### src/rtl/mem_req_arbiter_if.sv
// Processor request/response and memory port bundle for mem_req_arbiter.
// slave is the arbiter's view; master is the processors-plus-memory side.
interface mem_req_arbiter_if #(
    parameter int N_PROC = 4,
    parameter int ADDR_W = 14,
    parameter int DATA_W = 16
);
    logic [N_PROC-1:0]        proc_req;
    logic [N_PROC-1:0]        proc_we;
    logic [N_PROC*ADDR_W-1:0] proc_addr;
    logic [N_PROC*DATA_W-1:0] proc_wdata;
    logic [N_PROC-1:0]        proc_gnt;
    logic [N_PROC-1:0]        proc_done;
    logic [DATA_W-1:0]        proc_rdata;
    logic                     mem_read_req;
    logic                     mem_write_req;
    logic [ADDR_W-1:0]        mem_addr;
    logic [DATA_W-1:0]        mem_write_data;
    logic [DATA_W-1:0]        mem_read_data;

    modport slave (
        input  proc_req, proc_we, proc_addr, proc_wdata, mem_read_data,
        output proc_gnt, proc_done, proc_rdata,
               mem_read_req, mem_write_req, mem_addr, mem_write_data
    );

    modport master (
        output proc_req, proc_we, proc_addr, proc_wdata, mem_read_data,
        input  proc_gnt, proc_done, proc_rdata,
               mem_read_req, mem_write_req, mem_addr, mem_write_data
    );
endinterface

### src/rtl/mem_req_arbiter.sv
// Round-robin serialiser of N_PROC processor requests onto one memory port.
// One transaction in flight: IDLE -> ISSUE -> (WAIT) -> RESP -> IDLE.
module mem_req_arbiter #(
    parameter int N_PROC     = 4,
    parameter int ADDR_W     = 14,
    parameter int DATA_W     = 16,
    parameter int RD_LATENCY = 1
) (
    input  logic               clk,
    input  logic               reset,
    mem_req_arbiter_if.slave   bus
);
    localparam int ID_W  = (N_PROC > 1) ? $clog2(N_PROC) : 1;
    localparam int CNT_W = 3;
    localparam logic [N_PROC-1:0] ONE = N_PROC'(1);

    typedef enum logic [1:0] {IDLE, ISSUE, WAIT, RESP} state_t;

    state_t state, state_nxt;

    logic [N_PROC-1:0][ADDR_W-1:0] addr_a;
    logic [N_PROC-1:0][DATA_W-1:0] wdata_a;

    logic [ID_W-1:0]   rr_ptr;
    logic [ID_W-1:0]   id_q;
    logic              we_q;
    logic [ADDR_W-1:0] addr_q;
    logic [DATA_W-1:0] wdata_q;
    logic [DATA_W-1:0] rdata_q;
    logic [CNT_W-1:0]  cnt;

    logic              win_vld;
    logic [ID_W-1:0]   win_id;
    logic [ID_W-1:0]   idx;

    assign addr_a  = bus.proc_addr;
    assign wdata_a = bus.proc_wdata;

    // first requester at or after rr_ptr, wrapping modulo N_PROC
    always_comb begin
        win_vld = 1'b0;
        win_id  = '0;
        idx     = '0;
        for (int k = 0; k < N_PROC; k++) begin
            idx = ID_W'((int'(rr_ptr) + k) % N_PROC);
            if (!win_vld && bus.proc_req[idx]) begin
                win_vld = 1'b1;
                win_id  = idx;
            end
        end
    end

    always_ff @(posedge clk) begin
        if (reset) state <= IDLE;
        else       state <= state_nxt;
    end

    always_comb begin
        state_nxt = state;
        case (state)
            IDLE:  if (win_vld) state_nxt = ISSUE;
            ISSUE: state_nxt = we_q ? RESP : WAIT;
            WAIT:  if (cnt == CNT_W'(1)) state_nxt = RESP;
            RESP:  state_nxt = IDLE;
            default: state_nxt = IDLE;
        endcase
    end

    always_comb begin
        bus.proc_gnt       = '0;
        bus.proc_done      = '0;
        bus.mem_read_req   = 1'b0;
        bus.mem_write_req  = 1'b0;
        bus.mem_addr       = addr_q;
        bus.mem_write_data = wdata_q;
        bus.proc_rdata     = rdata_q;
        case (state)
            ISSUE: begin
                bus.proc_gnt      = ONE << id_q;
                bus.mem_write_req = we_q;
                bus.mem_read_req  = !we_q;
            end
            RESP: bus.proc_done = ONE << id_q;
            default: ;
        endcase
    end

    // addr/wdata are latched at the IDLE edge and simply held afterwards,
    // which gives the ISSUE values and the hold-last-value behaviour together
    always_ff @(posedge clk) begin
        if (reset) begin
            rr_ptr  <= '0;
            id_q    <= '0;
            we_q    <= 1'b0;
            addr_q  <= '0;
            wdata_q <= '0;
            rdata_q <= '0;
            cnt     <= '0;
        end else begin
            case (state)
                IDLE: if (win_vld) begin
                    id_q    <= win_id;
                    we_q    <= bus.proc_we[win_id];
                    addr_q  <= addr_a[win_id];
                    wdata_q <= wdata_a[win_id];
                end
                ISSUE: cnt <= CNT_W'(RD_LATENCY);
                WAIT: begin
                    cnt <= cnt - CNT_W'(1);
                    if (cnt == CNT_W'(1)) rdata_q <= bus.mem_read_data;
                end
                RESP: rr_ptr <= (id_q == ID_W'(N_PROC - 1)) ? '0 : id_q + ID_W'(1);
                default: ;
            endcase
        end
    end
endmodule

### src/flat_wrapper.sv
// flat-port wrapper written by rule: the top's interface ports become plain ports
module mem_req_arbiter_flat 
#(
    parameter int N_PROC     = 4,
    parameter int ADDR_W     = 14,
    parameter int DATA_W     = 16,
    parameter int RD_LATENCY = 1
)
  (clk, reset, bus_proc_req, bus_proc_we, bus_proc_addr, bus_proc_wdata, bus_mem_read_data, bus_proc_gnt, bus_proc_done, bus_proc_rdata, bus_mem_read_req, bus_mem_write_req, bus_mem_addr, bus_mem_write_data);
  mem_req_arbiter_if #(.N_PROC(N_PROC), .ADDR_W(ADDR_W), .DATA_W(DATA_W)) bus_i ();
  input  logic clk;
  input  logic reset;
  input wire logic [$bits(bus_i.proc_req)-1:0] bus_proc_req;
  input wire logic [$bits(bus_i.proc_we)-1:0] bus_proc_we;
  input wire logic [$bits(bus_i.proc_addr)-1:0] bus_proc_addr;
  input wire logic [$bits(bus_i.proc_wdata)-1:0] bus_proc_wdata;
  input wire logic [$bits(bus_i.mem_read_data)-1:0] bus_mem_read_data;
  output wire logic [$bits(bus_i.proc_gnt)-1:0] bus_proc_gnt;
  output wire logic [$bits(bus_i.proc_done)-1:0] bus_proc_done;
  output wire logic [$bits(bus_i.proc_rdata)-1:0] bus_proc_rdata;
  output wire logic [$bits(bus_i.mem_read_req)-1:0] bus_mem_read_req;
  output wire logic [$bits(bus_i.mem_write_req)-1:0] bus_mem_write_req;
  output wire logic [$bits(bus_i.mem_addr)-1:0] bus_mem_addr;
  output wire logic [$bits(bus_i.mem_write_data)-1:0] bus_mem_write_data;
  assign bus_i.proc_req = bus_proc_req;
  assign bus_i.proc_we = bus_proc_we;
  assign bus_i.proc_addr = bus_proc_addr;
  assign bus_i.proc_wdata = bus_proc_wdata;
  assign bus_i.mem_read_data = bus_mem_read_data;
  assign bus_proc_gnt = bus_i.proc_gnt;
  assign bus_proc_done = bus_i.proc_done;
  assign bus_proc_rdata = bus_i.proc_rdata;
  assign bus_mem_read_req = bus_i.mem_read_req;
  assign bus_mem_write_req = bus_i.mem_write_req;
  assign bus_mem_addr = bus_i.mem_addr;
  assign bus_mem_write_data = bus_i.mem_write_data;
  mem_req_arbiter #(.N_PROC(N_PROC), .ADDR_W(ADDR_W), .DATA_W(DATA_W), .RD_LATENCY(RD_LATENCY)) u_core (.clk(clk), .reset(reset), .bus(bus_i));
endmodule
### config.mk
export PLATFORM = asap7
export DESIGN_NAME = mem_req_arbiter_flat
export DESIGN_NICKNAME = d
export VERILOG_FILES = /design/src/rtl/mem_req_arbiter_if.sv /design/src/rtl/mem_req_arbiter.sv /design/src/flat_wrapper.sv
export SDC_FILE = /design/constraint.sdc
export NUM_CORES = 1
export LEC_CHECK = 0
export ABC_AREA = 1
export BUFFER_PORTS_ARGS = -buffer_cell BUFx3_ASAP7_75t_R
export CAP_MARGIN = 10
export CORE_MARGIN = 1
export CORE_UTILIZATION = 30
export CORNER = TC
export CTS_CLUSTER_DIAMETER = 8
export DETAILED_ROUTE_END_ITERATION = 8
export MAX_ROUTING_LAYER = M5
export SLEW_MARGIN = 30
export SYNTH_ARGS = -nofsm -noshare
export SYNTH_HDL_FRONTEND = slang
export SYNTH_SLANG_ARGS = --single-unit
### constraint.sdc
# times in ps, capacitances in fF
create_clock -name clk -period 450 [get_ports clk]
set_input_delay 45 -clock clk [delete_from_list [all_inputs] [get_ports clk]]
set_output_delay 45 -clock clk [all_outputs]
set_load 3 [all_outputs]
Yosys cells after proc, flatten, opt, wreduce, memory -nomap -nowiden
Index checks and enable logic that the tools add are counted.
{ "word_totals": {"ff_bits": 56, "latch_bits": 0, "ram_bits": 0, "romBits": 0, "in_bits": 146, "output_inout_bits": 56, "word_cells": 70, "memories": 0} }
{ "op_classes": {"n_addsub": 5, "n_mul": 0, "div_mod_pow": 0, "order_cmp": 5, "n_eq_ne": 7, "n_shift": 1, "mux": 32, "bitwise_logic": 0, "reduce_logical": 12} }
{ "ops": {"columns": ["cell", "count"], "rows": [
  ["$bmux 16 s2", 1],
  ["$bmux 14 s2", 1],
  ["$mux 16", 1],
  ["$lt 2x3->1 const B", 5],
  ["$mux 14", 1],
  ["$mux 2", 7],
  ["$mux 1", 12],
  ["$bmux 1 s2", 5],
  ["$mux 4", 2],
  ["$pmux 2 s4", 1],
  ["$eq 2x2->1 const B", 3],
  ["$pmux 3 s2", 1],
  ["$reduce_and 2->1", 3],
  ["$add 2x1->2 const B", 2],
  ["$add 2x2->2 const B", 2],
  ["$logic_not 1->1", 4],
  ["$ne 2x1->1 const B", 2],
  ["$shl 1x2->4 const A", 1],
  ["$eq 3x1->1 const B", 1],
  ["$logic_and 1x1->1", 3],
  ["$sub 3x1->3 const B", 1],
  ["$eq 2x1->1 const B", 1],
  ["$logic_not 2->1", 1],
  ["$reduce_bool 2->1", 1]
]} }

Depth between registers and ports, before layout
{ "depth": {"depth_word": 14, "mapped_depth": 14, "ltp_nobuf": 12} }

Least setup slack after synthesis
Ideal clock, no wire load.
{ "synth_path": {"path_kind": "reg2reg", "startpoint": "reg u_core.rr_ptr[1]", "endpoint": "reg u_core.wdata_q[10], in the netlist u_core.bus.mem_write_data[10]", "setup_ps": 21.1, "t_arrival_ps": 320.5, "t_required_ps": 428.9, "path_slack_ps": 108.4, "path_stages_with_launch": 12, "n_path_buf": 1, "synth_period_minus_slack_ps": 341.6, "cell_sequence": "DFFHQNx1 > INVx1 > AOI21x1 > NOR2x1 > NAND2x1 > NOR2x1 > NOR2x2 > BUFx2 > OAI21x1 > AOI21x1 > NOR2x1 > AOI21x1"} }
{ "synth_between": {"elab_chain_len": 14, "elab_cells_between_ends": 28, "cone_classes": "3 x add/sub; 18 x mux; 7 x reduce/logical"} }
{ "synth_lines": {"columns": ["item", "line", "text"], "rows": [
  ["start, declared", "mem_req_arbiter.sv:24", "logic [ID_W-1:0] rr_ptr;"],
  ["start signal, assigned", "mem_req_arbiter.sv:112", "RESP: rr_ptr <= (id_q == ID_W'(N_PROC - 1)) ? '0 : id_q + ID_W'(1);"],
  ["parallel branches: the longest is 14 deep, another holds $add 2x1->2", null, null],
  ["end signal, assigned", "mem_req_arbiter.sv:105", "wdata_q <= wdata_a[win_id];"],
  ["end, declared", "mem_req_arbiter.sv:28", "logic [DATA_W-1:0] wdata_q;"]
]} }
Several ways; the timed one is not identified. The select of a mux whose other input is x is not followed.
A chain may end at the register's enable or synchronous reset.

Worst setup path in the final report
{ "layout_path": {"startpoint": "reg u_core.rr_ptr[0]", "endpoint": "reg u_core.wdata_q[5], in the netlist u_core.bus.mem_write_data[5]"} }
The elaborated chain is that of the path after synthesis.

==> results.md <==
- CP Capture Type: flip-flop
- Multi-input logic area: 46.9 µm²
- CP max-delay cell: DFFHQNx1
- Tightest Pin Transition: 223 ps
- Number of global-route vias before repair: 5689
- Final setup violating endpoints: 0
- Reg2reg path depth: 10
- Mapped Area: 72.0 µm²
- Postcts setup bufs: 0
- CTS Hold Bufs: 0
- Most frequent cell on the critical path: AOI21x1
- Worst setup path class: flip-flop to flip-flop
- Startpoint Class: flip-flop
- Starting density of the core: 0.303
- Site Rows: 57
- Post-Syn Instances: 597
- GP Congestion: 0.590
- Clock Latency Late Sink: 65 ps
- Skew final: 5.98 ps
- Fin. max-slew vios: 0
- Leak: 78.0 nW
- Post-CTS sizing: 0
- Syn_area_per_cell: 0.121 µm²
- All-Layer GR Usage: 0.0988
- CTS tree: done
- Tcrit/Tclk final: 0.970
- Max IR drop VDD: 2380 µV
- DR iter-0 viols: 46
- Synthesized flop and latch total: 56
- Vias per cell: 6.57
- Max clock buf depth: 2
- CTS Root Cell: BUFx4
- Data required, critical path: 510 ps
- R2R Path Start: u_core.rr_ptr[0]
- Number of distinct library cells after synthesis: 28
- Syn-to-layout area delta: 26.4%
- Max Cap Violations: 0
- ANT cells: 0
- Worst path max stage delay: 73 ps
- Largest net degree at the start of global routing: 63
- RSZ-0062 raised after global routing: no
- Sink Count: 56
- Worst Setup EP: u_core.bus.mem_write_data[5]
- Hold Path Class: input port to flip-flop
- Crit path max fanout: 62
- Total iterations of the first detailed-routing run: 4
- Final-layout fill cell count: 1265
- Share of cells above drive strength 1: 0.340
- WHS: 10.5 ps
- First-pass GRT wire length: 2940 µm
- Ys Warns: 1
- Reg2reg end: u_core.bus.mem_write_data[5]
- Routed len/inst: 2.16 µm
- Htree depth: 2
- Slew headroom: 0.304
- Placed cells: 880
- Port-buffer cells: 201
- ANT nets after route: 0
- Setup crit start: u_core.rr_ptr[0]
- Io pins: 202
- Final Hold Viols: 0
- Gr ovfl total: 0
- Die W: 17.5 µm
- Power density of the placed cells: 8480 nW/µm²
- Total negative slack: 0 ps
- Worst EP arrival: 496 ps
- Detailed Route WL: 1920 µm
- Residual DRC count: 0
- Fmax achieved: 2290 MHz
- Clock transition at path regs: 36 ps
- Worst reg-to-reg setup slack: 14 ps
- Detailed placement HPWL: 1450 µm
- Vias: 5831
- Cts bufs inserted: 5
- Synthesized Nets: 743
- Final layout net count: 919
- Sequential standard cell area: 16.3 µm²
- Placeable Area: 238 µm²
- Die area: 306 µm²
- Die Y: 17.5 µm
- Fin crit period: 436 ps
- Critical-path cell list: BUFx3 -> XOR2x2 -> OAI21x1 -> NAND2x2 -> NAND3x2 -> BUFx10 -> NAND3x1 -> AOI21x1 -> NOR2x1 -> AOI21x1
- Status: complete, no violations
- Part of the Yosys area used for sequential elements: 0.227
- Final Non-Filler Cells: 888
[synth_stat cells (all sizes together)]
cell	instances	area, µm²
XOR2	1	0.160
NAND3	63	10.2
XNOR2	1	0.175
AND4	1	0.102
OA211	17	1.98
AO21	35	3.06
OA21	5	0.510
AOI21	100	11.7
NOR2	62	5.54
DFFHQN	56	16.3
NOR3	1	0.160
BUF	49	5.13
OAI21	69	8.05
INV	80	3.57
AND3	10	0.875
NAND2	39	3.65
AOI211	1	0.175
AND2	4	0.350
OR3	3	0.262
[per-layer routing]
layer  vias up  part of all wire  wire length (µm)  global-route usage
M1        2335                 -                 -                   -
M2        3033              0.40               764               0.174
M3         326              0.42               801               0.134
M4         137             0.093               179              0.0297
M5           0             0.090               173              0.0385
M6           0                 0                 0                   -
M7           -                 0                 0                   -
[logic make-up after synthesis]
kind of cell           Yosys count  share of synthesized area
AO/OA/AOI/OAI                  227                      0.353
XOR/XNOR                         2                    0.00466
buffers and inverters          129                      0.121
flip-flops                      56                      0.227
AND/OR/NAND/NOR                183                      0.294
[through the flow]
step / utilization / total power, mW / setup WS (ps) / cell area [µm²]
final: 0.383 / 0.772 / 13.6 / 91.0
after global routing: 0.383 / 0.806 / 14.9 / 91.0
after CTS: 0.383 / 0.779 / 48.8 / 91.0
after detailed placement: 0.378 / 0.701 / 53.0 / 90.0
after global placement: 0.378 / 0.701 / 50.8 / 90.0
after floorplan: - / 0.607 / 108 / 72.0
[cell usage in the layout (no fill, tap or decap), types with 2 or more instances in the layout]
cell type | synthesis | routed
BUFx10 | 0 | 2
NOR2x1 | 60 | 60
INVx5 | 0 | 2
NAND2x2 | 4 | 4
OAI21x1 | 69 | 69
OA21x2 | 5 | 5
OR3x1 | 3 | 3
BUFx4 | 0 | 5
AO21x1 | 35 | 35
NOR2x2 | 2 | 2
NAND2x1 | 35 | 35
AOI21x1 | 100 | 100
BUFx6f | 1 | 8
AND2x2 | 4 | 4
DFFHQNx1 | 56 | 56
INVx1 | 77 | 77
BUFx3 | 8 | 208
NAND3x1 | 62 | 62
AND3x1 | 10 | 10
OA211x2 | 17 | 17
[cell type report]
| type | count | share of cell area |
|---|---|---|
| Clock buffer | 5 | 0.00561 |
| Sequential cell | 56 | 0.179 |
| Tap cell | 114 | 0.0365 |
| Inverter | 80 | 0.0394 |
| Multi-Input combinational cell | 412 | 0.516 |
| Timing Repair Buffer | 218 | 0.217 |
| Clock inverter | 3 | 0.00577 |
[worst min path at each step]
stage	end	from	cells after the start
global route	u_core.bus.mem_addr[1]	bus_proc_addr[43]	5
global placement	u_core.cnt[0]	u_core.cnt[0]	1
detailed placement	u_core.cnt[0]	u_core.cnt[0]	1
CTS	u_core.bus.mem_addr[4]	bus_proc_addr[46]	5
finish	u_core.bus.mem_addr[4]	bus_proc_addr[46]	5
floorplan	u_core.cnt[0]	u_core.cnt[0]	1
[sequential cells by signal (all words and copies together), names as in the netlist]
name / cells
u_core.bus.mem_write_data: 16
u_core.state: 2
u_core.we_q: 1
u_core.bus.proc_rdata: 16
u_core.rr_ptr: 2
u_core.id_q: 2
u_core.cnt: 3
u_core.bus.mem_addr: 14
[critical path, delay by kind of cell (launching register included)]
kind / cells / cell delay, ps
AOI/OAI and AO/OA: 3 / 51
xor gates and xnor gates: 1 / 47
buffers and inverters: 2 / 74
DFF: 1 / 73
and+or+nand+nor: 4 / 120
[power breakdown]
| part | leakage (nW) | internal [mW] | switching (mW) |
|---|---|---|---|
| clock | 0.995 | 0.0251 | 0.0567 |
| sequential | 12.6 | 0.201 | 0.0202 |
| combinational | 64.4 | 0.183 | 0.285 |
(Power assumes the default switching activity.)
